`config.mk`:
```
export PLATFORM = asap7
export DESIGN_NAME = redmule_stream_addrgen_flat
export DESIGN_NICKNAME = d
export VERILOG_FILES = /design/src/rtl/redmule_stream_addrgen_if.sv /design/src/rtl/redmule_stream_addrgen.sv /design/src/flat_wrapper.sv
export SDC_FILE = /design/constraint.sdc
export NUM_CORES = 2
export LEC_CHECK = 0
export ABC_CLOCK_PERIOD_IN_PS = 3930
export BUFFER_PORTS_ARGS = -buffer_cell BUFx2_ASAP7_75t_R
export CAP_MARGIN = 0
export CORE_MARGIN = 1.5
export CORE_UTILIZATION = 40
export CORNER = WC
export DETAILED_ROUTE_END_ITERATION = 8
export GPL_ROUTABILITY_DRIVEN = 0
export SYNTH_ARGS = -nofsm -noshare
export SYNTH_HDL_FRONTEND = slang
export SYNTH_SLANG_ARGS = --single-unit
```
`constraint.sdc`:
```
# times in ps, capacitances in fF
create_clock -name clk_i -period 3930 [get_ports clk_i]
set_input_delay 393 -clock clk_i [delete_from_list [all_inputs] [get_ports clk_i]]
set_output_delay 393 -clock clk_i [all_outputs]
set_load 10 [all_outputs]
```
`src/rtl/redmule_stream_addrgen_if.sv`:
```
// Streamer control bundle between the RedMulE scheduler/TCDM streamer (master)
// and one stream-channel address generator (slave).
interface redmule_stream_addrgen_if #(
   parameter int unsigned AW = 32,
   parameter int unsigned LW = 16,
   parameter int unsigned TW = 32
);
   logic          req_start_i;
   logic [AW-1:0] base_addr_i;
   logic [TW-1:0] tot_len_i;
   logic [LW-1:0] d0_len_i;
   logic [AW-1:0] d0_stride_i;
   logic [LW-1:0] d1_len_i;
   logic [AW-1:0] d1_stride_i;
   logic [AW-1:0] d2_stride_i;
   logic [1:0]    dim_enable_1h_i;
   logic          ready_start_o;
   logic          done_o;
   logic          addr_valid_o;
   logic          addr_ready_i;
   logic [AW-1:0] addr_o;
   logic          addr_last_o;

   modport master (
      output req_start_i, base_addr_i, tot_len_i, d0_len_i, d0_stride_i,
             d1_len_i, d1_stride_i, d2_stride_i, dim_enable_1h_i, addr_ready_i,
      input  ready_start_o, done_o, addr_valid_o, addr_o, addr_last_o
   );

   modport slave (
      input  req_start_i, base_addr_i, tot_len_i, d0_len_i, d0_stride_i,
             d1_len_i, d1_stride_i, d2_stride_i, dim_enable_1h_i, addr_ready_i,
      output ready_start_o, done_o, addr_valid_o, addr_o, addr_last_o
   );
endinterface

```
`src/rtl/redmule_stream_addrgen.sv`:
```
// 3D strided address generator for one RedMulE stream channel: latches a descriptor
// on start, emits one address per valid/ready beat, then pulses done for one cycle.
module redmule_stream_addrgen #(
   parameter int unsigned AW = 32,
   parameter int unsigned LW = 16,
   parameter int unsigned TW = 32
) (
   input logic                   clk_i,
   input logic                   rst_i,
   input logic                   clear_i,
   redmule_stream_addrgen_if.slave bus
);
   localparam logic [1:0] IDLE = 2'd0;
   localparam logic [1:0] RUN  = 2'd1;
   localparam logic [1:0] DONE = 2'd2;

   logic [1:0]    state_q, state_d;
   logic [AW-1:0] addr_q, addr_d;
   logic [TW-1:0] beat_cnt_q, beat_cnt_d;
   logic [TW-1:0] tot_len_q, tot_len_d;
   logic [LW-1:0] d0_cnt_q, d0_cnt_d;
   logic [LW-1:0] d1_cnt_q, d1_cnt_d;
   logic [LW-1:0] d0_last_q, d0_last_d;
   logic [LW-1:0] d1_last_q, d1_last_d;
   logic [AW-1:0] d0_stride_q, d0_stride_d;
   logic [AW-1:0] rew1_q, rew1_d;
   logic [AW-1:0] rew2_q, rew2_d;
   logic [1:0]    en_q, en_d;
   logic          last_q, last_d;

   logic [LW-1:0] d0_m1, d1_m1;
   logic [AW-1:0] span0, span1;

   // Zero-length dimensions behave as length one.
   assign d0_m1 = (bus.d0_len_i == '0) ? '0 : bus.d0_len_i - LW'(1);
   assign d1_m1 = (bus.d1_len_i == '0) ? '0 : bus.d1_len_i - LW'(1);
   assign span0 = AW'(d0_m1) * bus.d0_stride_i;
   assign span1 = AW'(d1_m1) * bus.d1_stride_i;

   always_comb begin
      state_d     = state_q;
      addr_d      = addr_q;
      beat_cnt_d  = beat_cnt_q;
      tot_len_d   = tot_len_q;
      d0_cnt_d    = d0_cnt_q;
      d1_cnt_d    = d1_cnt_q;
      d0_last_d   = d0_last_q;
      d1_last_d   = d1_last_q;
      d0_stride_d = d0_stride_q;
      rew1_d      = rew1_q;
      rew2_d      = rew2_q;
      en_d        = en_q;
      last_d      = last_q;

      case (state_q)
         IDLE: begin
            if (bus.req_start_i) begin
               addr_d      = bus.base_addr_i;
               beat_cnt_d  = '0;
               d0_cnt_d    = '0;
               d1_cnt_d    = '0;
               tot_len_d   = bus.tot_len_i;
               d0_last_d   = d0_m1;
               d1_last_d   = d1_m1;
               d0_stride_d = bus.d0_stride_i;
               rew1_d      = bus.d1_stride_i - span0;
               rew2_d      = bus.d2_stride_i - span0 - span1;
               en_d        = bus.dim_enable_1h_i;
               last_d      = (bus.tot_len_i == TW'(1));
               state_d     = (bus.tot_len_i == '0) ? DONE : RUN;
            end
         end
         RUN: begin
            if (bus.addr_ready_i) begin
               beat_cnt_d = beat_cnt_q + TW'(1);
               last_d     = (beat_cnt_q + TW'(1) == tot_len_q - TW'(1));
               if (!en_q[0] || d0_cnt_q != d0_last_q) begin
                  d0_cnt_d = d0_cnt_q + LW'(1);
                  addr_d   = addr_q + d0_stride_q;
               end else begin
                  d0_cnt_d = '0;
                  if (!en_q[1] || d1_cnt_q != d1_last_q) begin
                     d1_cnt_d = d1_cnt_q + LW'(1);
                     addr_d   = addr_q + rew1_q;
                  end else begin
                     d1_cnt_d = '0;
                     addr_d   = addr_q + rew2_q;
                  end
               end
               if (last_q) begin
                  last_d  = 1'b0;
                  state_d = DONE;
               end
            end
         end
         DONE:    state_d = IDLE;
         default: state_d = IDLE;
      endcase

      if (clear_i) begin
         state_d    = IDLE;
         addr_d     = '0;
         beat_cnt_d = '0;
         d0_cnt_d   = '0;
         d1_cnt_d   = '0;
         last_d     = 1'b0;
      end
   end

   always_ff @(posedge clk_i or posedge rst_i) begin
      if (rst_i) begin
         state_q     <= IDLE;
         addr_q      <= '0;
         beat_cnt_q  <= '0;
         tot_len_q   <= '0;
         d0_cnt_q    <= '0;
         d1_cnt_q    <= '0;
         d0_last_q   <= '0;
         d1_last_q   <= '0;
         d0_stride_q <= '0;
         rew1_q      <= '0;
         rew2_q      <= '0;
         en_q        <= '0;
         last_q      <= 1'b0;
      end else begin
         state_q     <= state_d;
         addr_q      <= addr_d;
         beat_cnt_q  <= beat_cnt_d;
         tot_len_q   <= tot_len_d;
         d0_cnt_q    <= d0_cnt_d;
         d1_cnt_q    <= d1_cnt_d;
         d0_last_q   <= d0_last_d;
         d1_last_q   <= d1_last_d;
         d0_stride_q <= d0_stride_d;
         rew1_q      <= rew1_d;
         rew2_q      <= rew2_d;
         en_q        <= en_d;
         last_q      <= last_d;
      end
   end

   assign bus.ready_start_o = (state_q == IDLE);
   assign bus.done_o        = (state_q == DONE);
   assign bus.addr_valid_o  = (state_q == RUN);
   assign bus.addr_o        = addr_q;
   assign bus.addr_last_o   = last_q;
endmodule

```
`src/flat_wrapper.sv`:
```
// flat-port wrapper written by rule: the top's interface ports become plain ports
module redmule_stream_addrgen_flat 
#(
   parameter int unsigned AW = 32,
   parameter int unsigned LW = 16,
   parameter int unsigned TW = 32
)
  (clk_i, rst_i, clear_i, bus_req_start_i, bus_base_addr_i, bus_tot_len_i, bus_d0_len_i, bus_d0_stride_i, bus_d1_len_i, bus_d1_stride_i, bus_d2_stride_i, bus_dim_enable_1h_i, bus_addr_ready_i, bus_ready_start_o, bus_done_o, bus_addr_valid_o, bus_addr_o, bus_addr_last_o);
  redmule_stream_addrgen_if #(.AW(AW), .LW(LW), .TW(TW)) bus_i ();
  input logic clk_i;
  input logic rst_i;
  input logic clear_i;
  input wire logic [$bits(bus_i.req_start_i)-1:0] bus_req_start_i;
  input wire logic [$bits(bus_i.base_addr_i)-1:0] bus_base_addr_i;
  input wire logic [$bits(bus_i.tot_len_i)-1:0] bus_tot_len_i;
  input wire logic [$bits(bus_i.d0_len_i)-1:0] bus_d0_len_i;
  input wire logic [$bits(bus_i.d0_stride_i)-1:0] bus_d0_stride_i;
  input wire logic [$bits(bus_i.d1_len_i)-1:0] bus_d1_len_i;
  input wire logic [$bits(bus_i.d1_stride_i)-1:0] bus_d1_stride_i;
  input wire logic [$bits(bus_i.d2_stride_i)-1:0] bus_d2_stride_i;
  input wire logic [$bits(bus_i.dim_enable_1h_i)-1:0] bus_dim_enable_1h_i;
  input wire logic [$bits(bus_i.addr_ready_i)-1:0] bus_addr_ready_i;
  output wire logic [$bits(bus_i.ready_start_o)-1:0] bus_ready_start_o;
  output wire logic [$bits(bus_i.done_o)-1:0] bus_done_o;
  output wire logic [$bits(bus_i.addr_valid_o)-1:0] bus_addr_valid_o;
  output wire logic [$bits(bus_i.addr_o)-1:0] bus_addr_o;
  output wire logic [$bits(bus_i.addr_last_o)-1:0] bus_addr_last_o;
  assign bus_i.req_start_i = bus_req_start_i;
  assign bus_i.base_addr_i = bus_base_addr_i;
  assign bus_i.tot_len_i = bus_tot_len_i;
  assign bus_i.d0_len_i = bus_d0_len_i;
  assign bus_i.d0_stride_i = bus_d0_stride_i;
  assign bus_i.d1_len_i = bus_d1_len_i;
  assign bus_i.d1_stride_i = bus_d1_stride_i;
  assign bus_i.d2_stride_i = bus_d2_stride_i;
  assign bus_i.dim_enable_1h_i = bus_dim_enable_1h_i;
  assign bus_i.addr_ready_i = bus_addr_ready_i;
  assign bus_ready_start_o = bus_i.ready_start_o;
  assign bus_done_o = bus_i.done_o;
  assign bus_addr_valid_o = bus_i.addr_valid_o;
  assign bus_addr_o = bus_i.addr_o;
  assign bus_addr_last_o = bus_i.addr_last_o;
  redmule_stream_addrgen #(.AW(AW), .LW(LW), .TW(TW)) u_core (.clk_i(clk_i), .rst_i(rst_i), .clear_i(clear_i), .bus(bus_i));
endmodule
```
; Word level (Yosys, flattened, before mapping)
; Index checks and enable logic that the tools add are counted.
; W data, S select, Z words.
[totals]
reg_bits = 261
output_inout_bits = 36
[op_classes]
addsub = 12
n_mul = 2
eq_ne = 10
muxes = 33
reduce_logical = 13
[ops]
columns = op, count
row1 = $mux W32, 8
row2 = $mux W16, 10
row3 = $pmux W32 S2, 2
row4 = $add A32 B32 Y32, 3
row5 = $sub A32 B32 Y32, 3
row6 = $mul A16 B32 Y32, 2
row7 = $pmux W16 S2, 2
row8 = $add A16 B1 Y16 const B, 2
row9 = $add A32 B1 Y32 const B, 1
row10 = $eq A32 B1 Y1 const B, 1
row11 = $eq A32 B32 Y1, 1
row12 = $logic_not A16 Y1, 2
row13 = $logic_not A32 Y1, 1
row14 = $ne A16 B16 Y1, 2
row15 = $sub A16 B1 Y16 const B, 2
row16 = $sub A32 B1 Y32 const B, 1
row17 = $mux W2, 5
row18 = $ne A3 B3 Y1 const B, 3
row19 = $reduce_and A3 Y1, 2
row20 = $mux W1, 4
row21 = $pmux W2 S2, 1
row22 = $reduce_and A4 Y1, 1
row23 = $ne A3 B2 Y1 const B, 1
row24 = $reduce_bool A3 Y1, 1
row25 = 7 further kinds, 9

; Longest topological paths before layout
[depth]
depth_word = 7
depth_mapped = 58
ltp_nobuf = 54

; Worst setup path after synthesis
; No wires, ideal clock.
[synth_timing]
path_kind = in2reg
start = input port bus_d0_len_i[4]
end = register u_core.rew2_q[31]
setup_ps = 34.1
arrival_time_ps = 3335.6
setup_slack_ps = 560.3
path_stages = 55
n_path_buf = 3
cell_sequence = OR5x1 OR5x1 OR2x2 OR5x1 OR2x2 NOR2x2 BUFx2 NOR2x1 BUFx2 BUFx2 AND2x2 FAx1 INVx1 FAx1 INVx1 FAx1 INVx1 FAx1 (+19 left out) INVx1 FAx1 FAx1 INVx1 FAx1 FAx1 INVx1 FAx1 XNOR2x2 XNOR2x2 XNOR2x2 XNOR2x2 XNOR2x2 XNOR2x2 XNOR2x2 XNOR2x2 XNOR2x2 OA21x2
[synth_between]
elab_chain_cells = 5
elab_cells_between_ends = 6
cone_classes = 3 x add/sub / 1 x mul / 1 x mux / 1 x reduce/logical
[synth_rtl]
columns = element, line_no
row1 = start: declaration, flat_wrapper.sv:16  ; input wire logic [$bits(bus_i.d0_len_i)-1:0] bus_d0_len_i;
row2 = $sub A16 B1 Y16 or $logic_not A16 Y1 (tied branches), redmule_stream_addrgen.sv:35  ; assign d0_m1 = (bus.d0_len_i == '0) ? '0 : bus.d0_len_i - LW'(1);
row3 = $mux W16 *, redmule_stream_addrgen.sv:35
row4 = $mul A16 B32 Y32 *, redmule_stream_addrgen.sv:37  ; assign span0 = AW'(d0_m1) * bus.d0_stride_i;
row5 = $sub A32 B32 Y32 * (2 in a row), redmule_stream_addrgen.sv:67  ; rew2_d = bus.d2_stride_i - span0 - span1;
row6 = end signal: assignment, redmule_stream_addrgen.sv:136  ; rew2_q <= rew2_d;
row7 = end: declaration, redmule_stream_addrgen.sv:27  ; logic [AW-1:0] rew2_q, rew2_d;
; Mark *: on every way between the ends. The rest lies on a longest branch, timed or not.
; A chain may end at the register's enable or synchronous reset.

; Final worst setup path
[layout_timing]
start = input port bus_d0_len_i[0]
end = register u_core.rew2_q[31]
; Same word-level chain as after synthesis.

==> impl_results.md <==
* Run status: finished, final reports clean
* Startpoint Class: input port
* Initial DRC count at 1,177
* Largest net degree at the start of global routing at 80
* Reg clk slew, reported paths at about 24 ps
* MaxCap Viol Count at 0
* CTS Buffer Depth at 3
* Max FO, Critical Path at 21
* Average wire per standard cell at 2.65 um
* Worst min path class: register to register
* Latest clock arrival within the worst-skew pair at roughly 130 ps
* Fraction of registers with async set/reset at 100%
* Fin nets at about 6,600
* Detailed-route via count at between 40,000 and 50,000
* PortBufs at roughly 230
* Gates resized, CTS repair at 0
* Worst r2r src: u_core.d1_cnt_q[9]
* Netlist cell types at 44
* PnR worst setup slack at 362 ps
* #FFs+latches synth at around 260
* I/O pins at between 200 and 250
* Clock root cell: BUFx8
* CP endpoint kind: register
* Worst path bufs/invs at 7
* Row cnt at about 150
* Detail Route Antenna Nets at 0
* Slew Limit Fails at 0
* Starting Density at approximately two fifths
* Hold path startpoint: u_core.rew2_q[8]
* Most used DFF post-synth: DFFASRHQNx1
* Measured slew at the worst slew-check pin at approximately 290 ps
* Post-DP HPWL at between 10,000 and 15,000 um
* Slew margin rel. at approximately a tenth
* R2R Setup Slk at around 2100 ps
* Core area at between 1500 and 2000 um^2
* Postcts setup bufs at 0
* Ant. Diodes at 0
* Post-CTS Hold Buffers at 0
* Final WL at roughly 16,000 um
* Total track usage at between 10% and 20%
* Worst Hold Endpoint: u_core.rew2_q[8]
* Reg2Reg Depth at 34
* Yosys Warn Count at 1
* DRC at 0
* Period utilization at roughly 90%
* CTS tree: done
* Slowest CP cell: FAx1
* Worst hold stages at 1
* Seq/Total Area, Yosys at between 15 and 20%
* Max incr delay on CP at approximately 230 ps
* CP required at about 4000 ps
* Most numerous cell on the critical path: FAx1
* RR Endpoint: u_core.bus.addr_o[30]
* Vias in the first global route at around 42,000
* RSZ-0062 raised after global routing: false
* Post-Syn Area at ~630 um^2
* First-pass GRT wire length at 24,500 um
* Die area at about 1800 um^2
* Vias per inst at about 7.4
* Mean area per synthesized cell at approximately 0.12 um^2
* Fmax at between 200 and 300 MHz
* H-tree levels at 1
* Family with the most delay on the worst path: adder cells
* Hold Vio Cnt, Final at 0
* TritonCTS Buffers at 17
* Setup CP Type: input port to register
* Die span in y at ~43 um
* Layout Skew at around 16 ps
* 1st-pass router iterations at 4
* Final design utilization at 42.1%
* Post-Place Worst Slack at 265 ps
* Fill cell count at between 8,000 and 9,000
* Grt ovf at 0
* Die X-Extent at 42.6 um
* Fin Setup TNS at 0 ps
* Post-Synthesis Cells at ~5,400
* Clk sink count at around 260
* WP data arrival at approximately 3700 ps
* Layout cell share with drive strength beyond 1 at approximately a third
* Final Setup Violations at 0
* Area grow syn2layout at 4.74%
* Fin crit period at 3568 ps
-- logic make-up (layout without fill, tap and decap cells) --
group	Yosys count	in the layout	synth area share [%]
other cells	1	261	0.00698
simple gates	1650	1650	23.4
buf+inv	1528	1560	12.0
flops	261	261	15.8
fa+ha+maj	755	755	23.8
xor+xnor	435	435	11.1
compound gates	769	769	13.9
-- worst max path at each step --
stage,from,cells past startpoint,slack [ps],to
detailed placement,bus_d0_len_i[0],50,265,u_core.rew2_q[31]
global placement,bus_d0_len_i[0],55,276,u_core.rew2_q[31]
CTS,bus_d0_len_i[0],55,388,u_core.rew2_q[31]
floorplan,bus_d0_len_i[4],55,560,u_core.rew2_q[31]
global route,bus_d0_len_i[0],55,239,u_core.rew2_q[31]
finish,bus_d0_len_i[0],50,362,u_core.rew2_q[31]
-- placed cells by master (no fill, tap or decap), drive strengths merged, types with 19 or more instances in the layout --
cell type and n:
NOR2 106, AND3 242, AO32 25, AO22 24
TIEHI 261, XOR2 124, OA211 54, OR5 19
AO21 232, NAND2 404, OR2 98, OR3 114
OA21 193, DFFASRHQN 261, INV 1240, OAI21 73
BUF 319, OR4 21, FA 685, MAJ 70
AO221 22, AND2 598, AND4 26, AOI21 47
XNOR2 311
-- layout make-up --
class	count	area (um^2)	share of cell area, %
Clock buffer	25	6.33	0.964
Clock inverter	4	0.627	0.0955
Inverter	1237	54.2	8.25
Multi-Input combinational cell	3609	453	68.9
Sequential cell	261	98.9	15.1
Tap cell	366	10.7	1.63
Tie cell	261	11.4	1.74
Timing Repair Buffer	294	21.9	3.33
-- per-stage QoR --
stage / instance area, um^2 / hold WS [ps] / std cells
after floorplan: 638 / 79.2 / 5659
after global placement: 650 / 83.5 / 6026
after detailed placement: 650 / 84.0 / 6026
after CTS: 657 / 83.8 / 6055
after global routing: 657 / 85.5 / 6057
final: 657 / 85.2 / 6057
-- routing by layer --
metal	global-route usage, %	routed length [um]	part of all wire [%]	vias to the layer above
M7	0	0	0	-
M6	0	2	0.012	0
M5	1.05	250	1.6	4
M4	2.75	1950	12	217
M3	22.6	8160	51	2861
M2	25.3	5690	35	26600
M1	-	-	-	15300
-- state kept, by name (all words and copies together) (netlist names) --
signal	count
u_core.rew1_q	32
u_core.bus.addr_o	32
u_core.rew2_q	32
u_core.d1_cnt_q	16
u_core.tot_len_q	32
u_core.bus.addr_last_o	1
u_core.d0_last_q	16
u_core.beat_cnt_q	32
u_core.d0_cnt_q	16
u_core.d0_stride_q	32
u_core.d1_last_q	16
u_core.en_q	2
u_core.state_q	2
-- cells in the mapped netlist (4+ instances only) --
master       count  area share [%]
AND2x2         598             8.3
AND3x1         242             3.4
AND4x1          26            0.42
AND5x1          12            0.22
AO211x2          9            0.33
AO21x1         232             3.2
AO221x1         22            0.51
AO222x2          4            0.11
AO22x1          23            0.48
AO32x1          25            0.47
AOI211x1         8            0.22
AOI21x1         47            0.87
AOI221x1         5            0.16
AOI22x1         13            0.30
BUFx2          291             3.4
DFFASRHQNx1    261              16
FAx1           685              22
INVx1         1237             8.6
MAJx2           70             1.5
NAND2x1        404             5.6
NAND3x1          4            0.10
NOR2x1         105             1.5
NOR3x1           6            0.15
OA211x2         54             1.0
OA21x2         193             3.1
OA221x2          4            0.15
OA222x2          5            0.14
OA22x2          14            0.33
OA31x2          14            0.49
OAI21x1         73             1.4
OAI22x1         18            0.42
OR2x2           98             1.4
OR3x1          114             1.6
OR4x1           21            0.34
OR5x1           19            0.35
XNOR2x2        309             7.9
XOR2x2         124             3.2
Power is not shown: default switching activity piles up to over one toggle a cycle in this logic, so the estimate is an artifact.
